## src/rtl/uart_frame_transmitter.sv

```systemverilog
// Shifts a pre-built 11-bit UART frame onto TxD, bit 0 first. Each bit lasts 16 baud ticks.
// The tick generator is a down-counter with terminal-count reload.
module uart_frame_transmitter #(
   parameter int unsigned CLK_FREQ = 50_000_000
) (
   input  logic        clk,
   input  logic        reset,
   input  logic [10:0] frame,
   input  logic        Tx_WR,
   input  logic        Tx_EN,
   input  logic [2:0]  baud_select,
   output logic        TxD,
   output logic        Tx_BUSY,
   output logic        Tx_DONE
);

   // state | meaning
   // IDLE  | line held high, waiting for Tx_WR with Tx_EN
   // SEND  | driving shift_q[bit_idx_q], 16 ticks per bit, bits 0..10
   typedef enum logic {ST_IDLE, ST_SEND} state_t;

   localparam int unsigned DIV0 = (CLK_FREQ + 8 * 300)    / (16 * 300);
   localparam int unsigned DIV1 = (CLK_FREQ + 8 * 1200)   / (16 * 1200);
   localparam int unsigned DIV2 = (CLK_FREQ + 8 * 4800)   / (16 * 4800);
   localparam int unsigned DIV3 = (CLK_FREQ + 8 * 9600)   / (16 * 9600);
   localparam int unsigned DIV4 = (CLK_FREQ + 8 * 19200)  / (16 * 19200);
   localparam int unsigned DIV5 = (CLK_FREQ + 8 * 38400)  / (16 * 38400);
   localparam int unsigned DIV6 = (CLK_FREQ + 8 * 57600)  / (16 * 57600);
   localparam int unsigned DIV7 = (CLK_FREQ + 8 * 115200) / (16 * 115200);
   localparam int unsigned CNT_W = (DIV0 > 1) ? $clog2(DIV0) : 1;

   // Reload value is DIV-1 so that a tick fires every DIV clocks.
   function automatic logic [CNT_W-1:0] div_load(input logic [2:0] sel);
      logic [CNT_W-1:0] v;
      case (sel)
         3'd0:    v = CNT_W'(DIV0 - 1);
         3'd1:    v = CNT_W'(DIV1 - 1);
         3'd2:    v = CNT_W'(DIV2 - 1);
         3'd3:    v = CNT_W'(DIV3 - 1);
         3'd4:    v = CNT_W'(DIV4 - 1);
         3'd5:    v = CNT_W'(DIV5 - 1);
         3'd6:    v = CNT_W'(DIV6 - 1);
         default: v = CNT_W'(DIV7 - 1);
      endcase
      return v;
   endfunction

   state_t           state_q, state_d;
   logic [10:0]      shift_q, shift_d;
   logic [2:0]       baud_q, baud_d;
   logic [3:0]       bit_idx_q, bit_idx_d;
   logic [3:0]       tick_cnt_q, tick_cnt_d;
   logic [CNT_W-1:0] div_cnt_q, div_cnt_d;
   logic             txd_q, txd_d;
   logic             busy_q, busy_d;
   logic             done_q, done_d;
   logic             tick;
   logic [3:0]       next_idx;

   assign tick     = (div_cnt_q == '0);
   assign next_idx = bit_idx_q + 4'd1;

   always_comb begin
      state_d    = state_q;
      shift_d    = shift_q;
      baud_d     = baud_q;
      bit_idx_d  = bit_idx_q;
      tick_cnt_d = tick_cnt_q;
      div_cnt_d  = div_cnt_q;
      txd_d      = txd_q;
      busy_d     = busy_q;
      done_d     = 1'b0;
      case (state_q)
         ST_IDLE: begin
            txd_d  = 1'b1;
            busy_d = 1'b0;
            if (Tx_WR && Tx_EN) begin
               state_d    = ST_SEND;
               shift_d    = frame;
               baud_d     = baud_select;
               bit_idx_d  = 4'd0;
               tick_cnt_d = 4'd0;
               div_cnt_d  = div_load(baud_select);
               txd_d      = frame[0];
               busy_d     = 1'b1;
            end
         end
         ST_SEND: begin
            if (!Tx_EN) begin
               state_d    = ST_IDLE;
               txd_d      = 1'b1;
               busy_d     = 1'b0;
               bit_idx_d  = 4'd0;
               tick_cnt_d = 4'd0;
               div_cnt_d  = '0;
            end else if (tick) begin
               div_cnt_d  = div_load(baud_q);
               tick_cnt_d = tick_cnt_q + 4'd1;
               if (tick_cnt_q == 4'd15) begin
                  if (bit_idx_q == 4'd10) begin
                     state_d    = ST_IDLE;
                     txd_d      = 1'b1;
                     busy_d     = 1'b0;
                     done_d     = 1'b1;
                     bit_idx_d  = 4'd0;
                     tick_cnt_d = 4'd0;
                     div_cnt_d  = '0;
                  end else begin
                     bit_idx_d = next_idx;
                     txd_d     = shift_q[next_idx];
                  end
               end
            end else begin
               div_cnt_d = div_cnt_q - 1'b1;
            end
         end
         default: state_d = ST_IDLE;
      endcase
   end

   always_ff @(posedge clk or negedge reset) begin
      if (!reset) begin
         state_q    <= ST_IDLE;
         shift_q    <= 11'h7FF;
         baud_q     <= 3'd0;
         bit_idx_q  <= 4'd0;
         tick_cnt_q <= 4'd0;
         div_cnt_q  <= '0;
         txd_q      <= 1'b1;
         busy_q     <= 1'b0;
         done_q     <= 1'b0;
      end else begin
         state_q    <= state_d;
         shift_q    <= shift_d;
         baud_q     <= baud_d;
         bit_idx_q  <= bit_idx_d;
         tick_cnt_q <= tick_cnt_d;
         div_cnt_q  <= div_cnt_d;
         txd_q      <= txd_d;
         busy_q     <= busy_d;
         done_q     <= done_d;
      end
   end

   assign TxD     = txd_q;
   assign Tx_BUSY = busy_q;
   assign Tx_DONE = done_q;

endmodule
```

## config.mk

```make
export PLATFORM = ihp-sg13g2
export DESIGN_NAME = uart_frame_transmitter
export DESIGN_NICKNAME = d
export VERILOG_FILES = /design/src/rtl/uart_frame_transmitter.sv
export SDC_FILE = /design/constraint.sdc
export NUM_CORES = 1
export LEC_CHECK = 0
export ABC_AREA = 1
export BUFFER_PORTS_ARGS = -buffer_cell sg13g2_buf_1
export CAP_MARGIN = 20
export CORE_ASPECT_RATIO = 0.7
export CORE_MARGIN = 24
export CORE_UTILIZATION = 60
export CTS_BUF_LIST = sg13g2_buf_2
export DETAILED_ROUTE_END_ITERATION = 16
export PLACE_DENSITY = 0.82
export SKIP_LAST_GASP = 1
export SLEW_MARGIN = 20
export SYNTH_ARGS = -nofsm -noshare
export SYNTH_HDL_FRONTEND = slang
export SYNTH_SLANG_ARGS = --single-unit
```

## constraint.sdc

```tcl
create_clock -name clk -period 2 [get_ports clk]
set_input_delay 0.3 -clock clk [delete_from_list [all_inputs] [get_ports clk]]
set_output_delay 0.3 -clock clk [all_outputs]
set_load 0.01 [all_outputs]
```

After elaboration in Yosys (flattened, before gate mapping)
Index checks and enable logic that the tools add are counted.
{"block": "word_totals", "regBits": 40, "in_bits": 18, "out_inout_bits": 3, "wordCells": 84}
{"block": "classes", "add_sub_neg": 3, "magnitude_cmp": 1, "eq_ne": 18, "muxes": 43, "n_bitwise": 1, "reduce_logical": 9}
{"op": "$pmux W14 S7", "n": 2}
{"op": "$mux W14", "n": 5}
{"op": "$mux W4", "n": 9}
{"op": "$pmux W14 S2", "n": 1}
{"op": "$mux W1", "n": 20}
{"op": "$eq A3 B3 Y1 const B", "n": 6}
{"op": "$pmux W4 S2", "n": 2}
{"op": "$logic_not A14 Y1", "n": 1}
{"op": "$sub A14 B1 Y14 const B", "n": 1}
{"op": "$eq A3 B2 Y1 const B", "n": 4}
{"op": "$ne A3 B2 Y1 const B", "n": 3}
{"op": "$add A4 B1 Y4 const B", "n": 2}
{"op": "$eq A4 B4 Y1 const B", "n": 2}
{"op": "$eq A3 B1 Y1 const B", "n": 2}
{"op": "$logic_not A3 Y1", "n": 2}
{"op": "$pmux W1 S2", "n": 3}
{"op": "$reduce_and A2 Y1", "n": 3}
{"op": "$reduce_and A3 Y1", "n": 2}
{"op": "$lt A4 B5 Y1 const B", "n": 1}
{"op": "$bmux W1 S4", "n": 1}
{"op": "$ne A2 B2 Y1 const B", "n": 1}
{"op": "$logic_and A1 B1 Y1", "n": 1}
{"op": "$not A1 Y1", "n": 1}

Depth between registers and ports, before layout
Gate-level depths: netlist of run 1.
{"block": "logic_depth", "ltp_word": 8, "mapped_depth": 11, "ltp_nobuf": 11}

Worst setup path before layout of run 1
OpenSTA, ideal clock, no wires.
{"block": "synth_timing", "path_kind": "register to register", "start": "register div_cnt_q[0]", "end": "register bit_idx_q[1]", "arrival_time_ps": 1251, "path_slack_ps": 621, "stages_incl_launch_ff": 11, "synth_period_minus_slack_ps": 1379, "cell_sequence": "dfrbpq_1 > nor2_2 > nand3_1 > nor3_2 > nand3_1 > buf_4 > nand2_2 > nand2_2 > nor2_2 > nand2_1 > o21ai_1"}
{"block": "synth_via", "elab_chain_len": 3}
{"element": "start, declared", "line": "53", "rtl": "logic [CNT_W-1:0] div_cnt_q, div_cnt_d;"}
{"element": "start signal, assigned", "line": "138", "rtl": "div_cnt_q <= div_cnt_d;"}
{"element": "$logic_not A14 Y1", "line": "60", "rtl": "assign tick = (div_cnt_q == '0);"}
{"element": "$ne A3 B2 Y1 (no source line)"}
{"element": "$reduce_and A3 Y1 (no source line)"}
{"element": "end signal, assigned", "line": "136", "rtl": "bit_idx_q <= bit_idx_d;"}
{"element": "end, declared", "line": "51", "rtl": "logic [3:0] bit_idx_q, bit_idx_d;"}
No other way between the ends.
A chain may end at the register's enable or synchronous reset.

Final worst setup path of run 1
{"block": "layout_timing", "start": "register div_cnt_q[0]", "end": "register div_cnt_q[5]"}
{"block": "layout_via", "elab_chain_len": 4, "word_cells_on_any_way": 5}
{"element": "$sub A14 B1 Y14 or $logic_not A14 Y1 (tied branches)", "line": "114, 60"}
{"element": "$mux W14 (*)", "line": "96", "rtl": "end else if (tick) begin"}
{"element": "$mux W14 (*)", "line": "89", "rtl": "if (!Tx_EN) begin"}
{"element": "$pmux W14 S2 (*)", "line": "73", "rtl": "case (state_q)"}
Every way passes the cells marked *; elsewhere a longest branch is shown, timed or not.

==> results of run 1 <==
area by class of cell:
class,count,area share (%)
flip-flops and latches,40,42.3
repair buffers,38,5.95
inverters,40,4.78
clock buffers,9,1.76
multi-input cells,248,45.2
critical path, stage by stage, from the launching register on:
cell,delay [ns]
dfrbpq_1,0.23
nor2_2,0.10
nand3_1,0.25
nor3_2,0.25
nand3_1,0.16
buf_1,0.18
nor2b_1,0.19
nand3_1,0.11
nand2_1,0.07
nor2_1,0.05
nor2_1,0.05
cells in the mapped netlist:
master | instances | share of area, %
a21oi_1 | 39 | 8.2
a22oi_1 | 4 | 1.0
and2_1 | 1 | 0.21
buf_1 | 6 | 1.0
buf_4 | 1 | 0.34
dfrbpq_1 | 40 | 45
inv_1 | 38 | 4.8
inv_2 | 2 | 0.34
nand2_1 | 67 | 11
nand2_2 | 2 | 0.50
nand2b_1 | 10 | 2.1
nand3_1 | 12 | 2.5
nand3b_1 | 4 | 1.2
nand4_1 | 3 | 0.75
nor2_1 | 58 | 9.7
nor2_2 | 2 | 0.50
nor2b_1 | 4 | 0.84
nor3_1 | 19 | 4.0
nor3_2 | 1 | 0.38
nor4_1 | 1 | 0.25
o21ai_1 | 16 | 3.4
xnor2_1 | 5 | 1.7
layout by cell type, fill, tap and decap left out, drive strengths merged:
master  count
dfrbpq     40
and2        1
inv        40
nand3b      4
buf        47
xnor2       5
a21oi      39
nand2b     10
nor3       20
nor2b       4
nor2       60
o21ai      16
nor4        1
nand2      69
nand3      12
nand4       3
a22oi       4
registers in the layout (all words and copies together), names as in the netlist:
name and flops:
Tx_BUSY 1, shift_q 11, tick_cnt_q 4, div_cnt_q 14, TxD 1, bit_idx_q 4, Tx_DONE 1, state_q 1
baud_q 3
power by group through the flow:
stage / sequential, mW / combinational, mW / clock, mW
final: 1.67 / 0.880 / 0.264
after global routing: 1.70 / 0.986 / 0.296
after CTS: 1.66 / 0.861 / 0.264
after detailed placement: 1.68 / 0.855 / 0
after global placement: 1.68 / 0.836 / 0
after floorplan: 1.63 / 0.657 / 0
cells by family (layout without fill, tap and decap cells):
family                 count (synthesis)  in the layout
flip-flops                            40             40
XOR/XNOR                               5              5
buffers and inverters                 47             87
AND/OR/NAND/NOR                      184            184
AO/OA/AOI/OAI                         59             59
path summary, 6_finish.rpt:
kind	slack [ns]	end	start	depth (start not counted)
hold / removal	0.17	shift_q[1]	frame[1]	2
setup / recovery	0.22	div_cnt_q[5]	div_cnt_q[0]	10
setup reg to reg	0.22	div_cnt_q[5]	div_cnt_q[0]	10
hold reg to reg	0.30	TxD	TxD	2
min in group asynchronous	0.29	div_cnt_q[7]	reset	1
max in group asynchronous	1.17	shift_q[3]	reset	3
per-layer routing:
metal | wire length (um) | up-vias
Metal2 | 3550 | 1048
Metal4 | 285 | 6
Metal1 | - | 1193
Metal5 | 27 | -
Metal3 | 4380 | 71
per-stage QoR:
| step | std cells | setup slack (ns) |
|---|---|---|
| detailed placement | 366 | 0.314 |
| finish | 375 | 0.218 |
| global placement | 366 | 0.432 |
| floorplan | 335 | 0.621 |
| CTS | 375 | 0.286 |
| global route | 375 | 0.0695 |
==> results by group, run 1 <==
Clock network
  • CTS Hold Bufs: 0
  • Reg clk slew, reported paths: 0.07 ns
  • Root Driver: buf_2
  • Max Buffers Root-to-Sink: 2
  • Num CTS Buffers: 9
  • Cts repair resizes: 0
  • Clock Latency Late Sink: roughly 0.26 ns
  • CTS tree: done
  • Num Clock Sinks: 40
  • # Post-CTS Setup Buffers: 0
  • H-tree level count: 3

Timing
  • Max-slew violations: 0
  • Actual slew at the worst max-slew pin: between 0.4 and 0.5 ns
  • RSZ-0062 raised after global routing: false
  • Max Fclk: between 0.5 and 0.6 GHz
  • Max-fanout violation count: 0
  • Final hold viol count: 0
  • Crit path time final: about 1.8 ns
  • TNS Setup: 0 ns
  • Hold slack: 0.166 ns
  • Final setup viols: 0
  • Worst clock skew: around 0.016 ns
  • Final period utilization: between 80% and 90%
  • Slew margin rel.: between 80% and 90%

Pwr
  • Power Total: about 2.8 mW
  • Clock power share: 9.4%
  • Combinational share of power: 31.3%
  • P_int: approximately 1.9 mW
  • Pwr Density: ~610 mW/mm2
  • Portion of total power attributed to sequential cells: 59.3%
  • Peak supply drop: between 6 and 7 mV
  • Leak: 160 nW
  • Sw frac: a little under a third
  • Sw Pwr: between 0.8 and 0.9 mW

Floorplan
  • Initial core utilization: between 60% and 70%
  • I/O pin count: 21
  • Die width: between 100 and 150 um
  • Tap cells: 0
  • Die H: about 120 um
  • # rows: 18
  • Core ar.: between 0.006 and 0.007 mm2
  • Die area: 0.0178 mm2

Synthesis
  • Synth Instances: around 340
  • Post-synthesis compound-gate area fraction: 12.5%
  • Yosys warning total: 1
  • XOR/XNOR Fraction of Synth Area: approximately 1.7%
  • Post-synthesis mux area share: 0%
  • Largest family of logic cells by synthesized area: simple AND/OR/NAND/NOR gates
  • Area share of and/or/nand/nor cells after synthesis: about a third
  • Netlist cell types: 22
  • Seq/Total Area, Yosys: between 40% and 50%
  • Yosys reg bits: 40
  • Avg Cell Area, Syn: ~13 um2
  • Synthesized Nets: 353
  • Netlist Area Pre-Place: around 0.0043 mm2

Placement
  • GP Congestion: roughly 0.5
  • Post-DP HPWL: around 6500 um
  • Placed instance area: 0.00455 mm2
  • I/O Buffers: 20

Worst setup path
  • Worst Path Max Fanout: 7
  • CP arrival: approximately 1.9 ns
  • Worst Setup End Kind: flip-flop
  • Crit Path Category: reg -> reg
  • Crit start category: flip-flop
  • Worst path required time: ~2.1 ns

Detailed routing
  • Vias per std cell: roughly 6.2
  • First-pass DRT Iterations: 4
  • Via count: around 2300
  • Routed Antenna Nets: 0
  • DR iter-0 viols: 84
  • Remaining DRCs: 0
  • Drt wl/cell: 22.0 um
  • Routed wire length: a little over 8000 um

Final layout
  • Share of cells above drive strength 1: 4.27%
  • Final core utilization: 67.2%
  • Area Growth Syn to Fin: 6.91%
  • Fillers: approximately 350
  • Multi-input logic area: 0.00209 mm2
  • # nets final: around 400
  • Post-route cell area: between 0.004 and 0.005 mm2
  • Diode count: 0
  • Register area: ~0.0020 mm2

Global route
  • Number of global-route vias before repair: about 2400
  • Metal3 Track Usage GR: approximately an eighth
  • Metal4 usage: 0%
  • Global-route wire length before repair: approximately 13000 um
  • Number of antenna violations at the first check in global routing: 0
  • Tot GR Track Use: about 6.6%
  • Largest net degree at the start of global routing: 9
  • GRT overflow: 0
  • GR Util Metal2: ~14%
  • GR peak layer: Metal2

Hold path
  • Hold WC Path Type: in -> reg

Status
  • Run status: finished clean

Run
  • Max Cap Violations: 0
Power figures use the tool's default switching activity.
==> inputs of run 2 (changes only) <==
- CORE_MARGIN: 24 -> not set
- clock period: 2 -> 2.25 ns (I/O delays scaled with it)
==> run 2 against run 1 <==
Against the previous run: clock power decreased by 13%; routed wire length fell by 5.0%; design area unchanged; power down 12%; setup slack improved by 0.22 ns; clock skew decreased by 0.0019 ns; critical path type unchanged.
==> results by group, run 2 (same netlist as run 1, synthesis figures left out) <==
Timing
  • Slew margin rel.: 86.8% (+3.6 points)
  • RSZ-0062 raised after global routing: false
  • Max-fanout violation count: 0 (unchanged)
  • Max Fclk: 0.551 GHz (-1.8%)
  • Fin worst setup slack: 0.435 ns (+0.217 ns)
  • Final setup viols: 0 (unchanged)
  • Worst clock skew: 0.0137 ns (-0.00189 ns)
  • Final hold viol count: 0 (unchanged)
  • TNS Setup: 0 ns (unchanged)
  • Crit path time final: 1.82 ns (+0.0331 ns)
  • Final period utilization: 80.7% (-8.4 points)
  • Actual slew at the worst max-slew pin: 0.332 ns (-0.0892 ns)
  • Max-slew violations: 0 (unchanged)

Worst setup path
  • CP arrival: 1.95 ns (+0.04 ns)
  • Worst Path Max Fanout: 8 (+1)
  • Cell chain of the critical path: nor2_2, nand3_1, nor3_2, nand3_1, buf_1, nand2_2, nand2_2, nor2_2, buf_1, nor2_1, a21oi_1
  • Worst Setup End Kind: flip-flop
  • Crit Path Category: reg -> reg
  • Worst path slowest cell: nand3_1
  • Worst path required time: 2.39 ns (+0.26 ns)
  • Crit start category: flip-flop
  • Slowest stage delay, CP: 0.26 ns (about the same)

Floorplan
  • Tap cells: 0 (unchanged)
  • Initial core utilization: 62.9% (unchanged)
  • Die area: 0.0145 mm2 (-19%)
  • Core ar.: 0.00689 mm2 (unchanged)
  • # rows: 18 (unchanged)
  • I/O pin count: 21 (unchanged)
  • Die width: 137 um (-8.7%)
  • Die H: 106 um (-11%)

Clock network
  • Root Driver: buf_2
  • Num Clock Sinks: 40 (unchanged)
  • Num CTS Buffers: 9 (unchanged)
  • H-tree level count: 3 (unchanged)
  • Reg clk slew, reported paths: 0.06 ns (about the same)
  • Clock Latency Late Sink: 0.26 ns (about the same)
  • Cts repair resizes: 0 (unchanged)
  • CTS Hold Bufs: 0 (unchanged)
  • # Post-CTS Setup Buffers: 0 (unchanged)
  • Max Buffers Root-to-Sink: 2 (unchanged)
  • CTS tree: done

Final layout
  • Post-route cell area: 0.00463 mm2 (unchanged)
  • Commonest non-fill, non-tap cell in the layout: nand2_1
  • Final core utilization: 67.2% (unchanged)
  • # nets final: 395 (unchanged)
  • Share of cells above drive strength 1: 4.27% (unchanged)
  • Largest register FFs: 14 (unchanged)
  • Top reg by flops: div_cnt_q
  • Top Registers: div_cnt_q x14, shift_q x11
  • Area Growth Syn to Fin: 6.91% (unchanged)
  • Diode count: 0 (unchanged)
  • Most frequent cells in the layout: 67 x nand2_1, 58 x nor2_1, 40 x dfrbpq_1

Detailed routing
  • Routed wire length: 7830 um (-5.0%)
  • Vias per std cell: 5.99 (-3.1%)
  • First-pass DRT Iterations: 4 (unchanged)
  • Remaining DRCs: 0 (unchanged)
  • DR iter-0 viols: 127 (+51%)
  • Drt wl/cell: 20.9 um (-5.0%)
  • Routed Antenna Nets: 0 (unchanged)
  • Via count: 2246 (-3.1%)

Pwr
  • Sw frac: 31.4% (-0.35 points)
  • Combinational share of power: 31.1% (-0.2 points)
  • Sw Pwr: 0.782 mW (-13%)
  • Peak supply drop: 4.14 mV (-32%)
  • Leak: 157 nW (-1.5%)
  • Pwr Density: 537 mW/mm2 (-12%)
  • Portion of total power attributed to sequential cells: 59.7% (+0.4 points)
  • Clock power share: 9.2% (-0.2 points)
  • Power Total: 2.49 mW (-12%)
  • P_int: 1.71 mW (-11%)

Placement
  • I/O Buffers: 20 (unchanged)
  • Placed instance area: 0.00455 mm2 (unchanged)
  • GP Congestion: 0.521 (+4.5%)
  • Placement Setup Slack: 0.470 ns (+0.156 ns)
  • Post-DP HPWL: 6330 um (-3.2%)

Global route
  • Number of antenna violations at the first check in global routing: 0 (unchanged)
  • Largest net degree at the start of global routing: 9 (unchanged)
  • Global-route wire length before repair: 13100 um (-1.8%)
  • GRT overflow: 0 (unchanged)
  • Number of global-route vias before repair: 2328 (-1.1%)
  • Tot GR Track Use: 8.17% (+1.6 points)

Status
  • Run status: finished clean

Hold path
  • Hold WC Path Type: in -> reg

Run
  • Max Cap Violations: 0 (unchanged)
## run 2: cell counts in the layout (fill, tap and decap cells not counted)
No cell type changed its count.
## run 2: path summary, 6_finish.rpt
check	startpoint	to	slack [ns]	cells after the start
hold reg to reg	TxD	TxD	0.30	2
setup reg to reg	div_cnt_q[0]	bit_idx_q[3]	0.43	11
setup / recovery	div_cnt_q[0]	bit_idx_q[3]	0.43	11
hold / removal	frame[1]	shift_q[1]	0.20	2
max in group asynchronous	reset	Tx_BUSY	1.39	3
min in group asynchronous	reset	div_cnt_q[10]	0.30	1
## run 2: power by group through the flow
stage	Sequential, mW	Combinational, mW	Clock [mW]
global route	1.51	0.881	0.257
global placement	1.49	0.738	0
finish	1.49	0.773	0.229
detailed placement	1.50	0.758	0
CTS	1.48	0.763	0.233
floorplan	1.45	0.584	0
## run 2: layout make-up
cell class,count,area [um2]
Fill cell,364,2260
Multi-Input combinational cell,248,2090
Sequential cell,40,1960
Timing Repair Buffer,38,276
Inverter,40,221
Clock buffer,9,81.6
## run 2: worst max-delay path: cells and delay by family (launching register included)
family | cells | cell delay [ns]
buf+inv | 2 | 0.34
flops | 1 | 0.23
simple gates | 8 | 1.06
compound gates | 1 | 0.06
## run 2: routing by layer
| layer | vias to the layer above | GRT usage [%] | wire length, um |
|---|---|---|---|
| Metal5 | - | 0 | 48 |
| Metal4 | 6 | 0 | 270 |
| Metal3 | 53 | 15.7 | 4140 |
| Metal2 | 996 | 17.0 | 3360 |
| Metal1 | 1191 | - | - |
## run 2: through the flow
step | instances | hold slack [ns]
6_report | 375 | 0.202
5_1_grt | 375 | 0.162
4_1_cts | 375 | 0.193
3_5_place_dp | 366 | 0.285
3_3_place_gp | 366 | 0.282
2_1_floorplan | 335 | 0.271
==> inputs of run 3 (changes only) <==
- ABC_AREA: 1 -> 0
- CORE_UTILIZATION: 60 -> 55
- PLACE_DENSITY: 0.82 -> 0.79
- clock period: 2.25 -> 1.47 ns (I/O delays scaled with it)
==> run 3 against run 2 <==
Against the previous run: sequential power is 31% higher; clock power grew 49%; power is 25% higher.
==> results by group, run 3 <==
Synthesis
  • Synthesized Nets: 300 (-15%)
  • Seq/Total Area, Yosys: 45.8% (+0.56 points)
  • Largest family of logic cells by synthesized area: simple AND/OR/NAND/NOR gates
  • Main synth FF type: dfrbpq_1
  • Netlist Area Pre-Place: 0.00428 mm2 (-1.2%)
  • Yosys reg bits: 40 (unchanged)
  • XOR/XNOR Fraction of Synth Area: 3.39% (+1.7 points)
  • Top cell type's share of synthesized area: 45.8% (+0.56 points)
  • Area share of and/or/nand/nor cells after synthesis: 24.4% (-9.7 points)
  • Avg Cell Area, Syn: 15.2 um2 (+17%)
  • Post-synthesis compound-gate area fraction: 19.3% (+6.8 points)
  • Netlist cell types: 31 (+41%)
  • Largest area contributor in the netlist: dfrbpq_1
  • Synth area leaders: dfrbpq_1 46%, o21ai_1 9.1%, nand2_1 4.6%, a22oi_1 3.8%, a21oi_1 3.4%
  • Commonest cells post-synth: 43 x o21ai_1, 40 x dfrbpq_1, 27 x nand2_1
  • Synth Instances: 282 (-16%)
  • Post-synthesis mux area share: 2.12% (+2.1 points)
  • Most frequent cell after synthesis: o21ai_1
  • Yosys warning total: 1 (unchanged)

Final layout
  • Top reg by flops: div_cnt_q
  • Diode count: 0 (unchanged)
  • Largest register FFs: 14 (unchanged)
  • Area Growth Syn to Fin: 9.88%
  • Commonest non-fill, non-tap cell in the layout: buf_1
  • Final core utilization: 62.3% (-4.9 points)
  • Post-route cell area: 0.00470 mm2 (+1.5%)
  • Layout Cells excl Fill: 335 (-11%)
  • Top Registers: div_cnt_q x14, shift_q x11
  • Share of cells above drive strength 1: 7.46% (+3.2 points)
  • # nets final: 355 (-10%)
  • Most frequent cells in the layout: 53 x buf_1, 43 x o21ai_1, 40 x dfrbpq_1

Floorplan
  • I/O pin count: 21 (unchanged)
  • Die area: 0.0153 mm2 (+5.5%)
  • # rows: 19 (+1)
  • Die width: 140 um (+2.8%)
  • Die H: 109 um (+2.5%)
  • Core ar.: 0.00755 mm2 (+9.6%)
  • Initial core utilization: 56.7% (-6.2 points)
  • Tap cells: 0 (unchanged)

Global route
  • Tot GR Track Use: 7.41% (-0.76 points)
  • Global-route wire length before repair: 13100 um (about the same)
  • Number of antenna violations at the first check in global routing: 0 (unchanged)
  • Largest net degree at the start of global routing: 9 (unchanged)
  • Number of global-route vias before repair: 2306 (-0.95%)
  • GRT overflow: 0 (unchanged)

Worst setup path
  • Slowest stage delay, CP: 0.22 ns (-0.04 ns)
  • Crit Path Category: reg -> reg
  • Worst path slowest cell: dfrbpq_1
  • Worst Path Max Fanout: 6 (-2)
  • Worst path required time: 1.58 ns (-0.81 ns)
  • Cell chain of the critical path: nor4_2, nand4_1, buf_1, nor3_2, a22oi_1, a22oi_1
  • Most used cell, CP: a22oi_1
  • Crit start category: flip-flop
  • CP arrival: 1.46 ns (-0.49 ns)
  • CP Buf/Inv Count: 1 (-1)
  • Worst Setup End Kind: flip-flop
  • Cell family with most CP delay: simple AND/OR/NAND/NOR gates

Pwr
  • Peak supply drop: 4.04 mV (-2.6%)
  • Sw Pwr: 0.846 mW (+8.2%)
  • Clock power share: 11.0% (+1.8 points)
  • Pwr Density: 662 mW/mm2 (+23%)
  • Sw frac: 27.2% (-4.2 points)
  • Combinational share of power: 26.5% (-4.6 points)
  • P_int: 2.27 mW (+33%)
  • Leak: 200 nW (+27%)
  • Power Total: 3.11 mW (+25%)
  • Portion of total power attributed to sequential cells: 62.5% (+2.8 points)

Timing
  • Fin worst setup slack: 0.122 ns (-0.313 ns)
  • Final setup viols: 0 (unchanged)
  • Max-fanout violation count: 0 (unchanged)
  • Slew margin rel.: 85.5% (-1.3 points)
  • Crit path time final: 1.35 ns (-0.467 ns)
  • Final period utilization: 91.7% (+11 points)
  • Max-slew violations: 0 (unchanged)
  • Hold slack: 0.111 ns (-0.0915 ns)
  • Actual slew at the worst max-slew pin: 0.364 ns (+0.0321 ns)
  • RSZ-0062 raised after global routing: true
  • Final hold viol count: 0 (unchanged)
  • Max Fclk: 0.742 GHz (+35%)
  • Worst clock skew: 0.0122 ns (-0.00149 ns)
  • TNS Setup: 0 ns (unchanged)

Detailed routing
  • Max Used Layer: Metal5
  • First-pass DRT Iterations: 4 (unchanged)
  • Via count: 2209 (-1.6%)
  • Routed wire length: 8050 um (+2.9%)
  • Metal3 wire length: 4130 um (-0.29%)
  • Vias per std cell: 6.59 (+10%)
  • WL Metal2: 3470 um (+3.1%)
  • Metal4 wire length: 408 um (+51%)
  • Drt wl/cell: 24.0 um (+15%)
  • DR iter-0 viols: 182 (+43%)
  • Remaining DRCs: 0 (unchanged)
  • Routed Antenna Nets: 0 (unchanged)

Placement
  • GP Congestion: 0.479 (-7.9%)
  • I/O Buffers: 20 (unchanged)
  • Post-DP HPWL: 6470 um (+2.2%)
  • Placement Setup Slack: 0.131 ns (-0.338 ns)
  • Cell Count Post-Placement: 325 (-11%)
  • Placed instance area: 0.00459 mm2 (+0.88%)

Run
  • Max Cap Violations: 0 (unchanged)

Clock network
  • Max Buffers Root-to-Sink: 2 (unchanged)
  • Reg clk slew, reported paths: 0.06 ns (about the same)
  • Clock Latency Late Sink: 0.25 ns (about the same)
  • CTS tree: done
  • CTS Hold Bufs: 0 (unchanged)
  • Root Driver: buf_2
  • Num CTS Buffers: 9 (unchanged)
  • H-tree level count: 3 (unchanged)
  • Num Clock Sinks: 40 (unchanged)

Hold path
  • Hold WC Path Type: in -> reg

Status
  • Run status: finished clean
==> run 3: changes by cell type after synthesis, sizes merged, moves of 9 or more <==
cell,before,now
nor2,60,16
nand2,69,27
o21ai,16,43
a21oi,39,17
inv,40,19
a22oi,4,15
nor4,1,12
and2,1,10
==> run 3: path summary, 6_finish.rpt <==
| path | to | slack, ns | depth (start not counted) | startpoint |
|---|---|---|---|---|
| max in group asynchronous | baud_q[2] | 0.85 | 3 | reset |
| min | shift_q[9] | 0.11 | 2 | frame[9] |
| min in group asynchronous | tick_cnt_q[1] | 0.24 | 1 | reset |
| max | div_cnt_q[1] | 0.12 | 6 | div_cnt_q[2] |
| max reg2reg | div_cnt_q[1] | 0.12 | 6 | div_cnt_q[2] |
| min reg2reg | shift_q[1] | 0.29 | 2 | shift_q[1] |
==> run 3: per-layer routing <==
layer   up-vias  GRT usage (%)
Metal3       82           14.0
Metal5        -              0
Metal4        2              0
Metal1     1142              -
Metal2      983           15.8
==> run 3: cell type report <==
| type | instances | area (um2) |
|---|---|---|
| Inverter | 19 | 103 |
| Clock buffer | 9 | 81.6 |
| Sequential cell | 40 | 1960 |
| Multi-Input combinational cell | 209 | 2130 |
| Timing Repair Buffer | 58 | 430 |
| Fill cell | 389 | 2850 |
==> run 3: cell families after synthesis <==
kind of cell / count (synthesis)
muxes: 5
DFF: 40
and+or+nand+nor: 111
AOI/OAI and AO/OA: 83
xor gates and xnor gates: 10
buffers and inverters: 33
==> run 3: power groups by stage <==
stage / registers [mW] / clock network (mW) / logic, mW
global route: 1.97 / 0.389 / 0.922
detailed placement: 1.97 / 0 / 0.802
finish: 1.95 / 0.342 / 0.826
global placement: 1.96 / 0 / 0.790
CTS: 1.94 / 0.348 / 0.807
floorplan: 1.94 / 0 / 0.567
==> run 3: worst reg2reg max path, stage by stage, from the launching register on <==
cell	delay, ns
dfrbpq_1	0.22
nor4_2	0.18
nand4_1	0.21
buf_1	0.20
nor3_2	0.18
a22oi_1	0.13
a22oi_1	0.10
==> run 3: repair_timing <==
action                                  CTS  global route
endpoints found under the hold margin     0             0
setup buffers                             0             1
gates resized for setup                   0             2
endpoints found under the setup margin    0             9
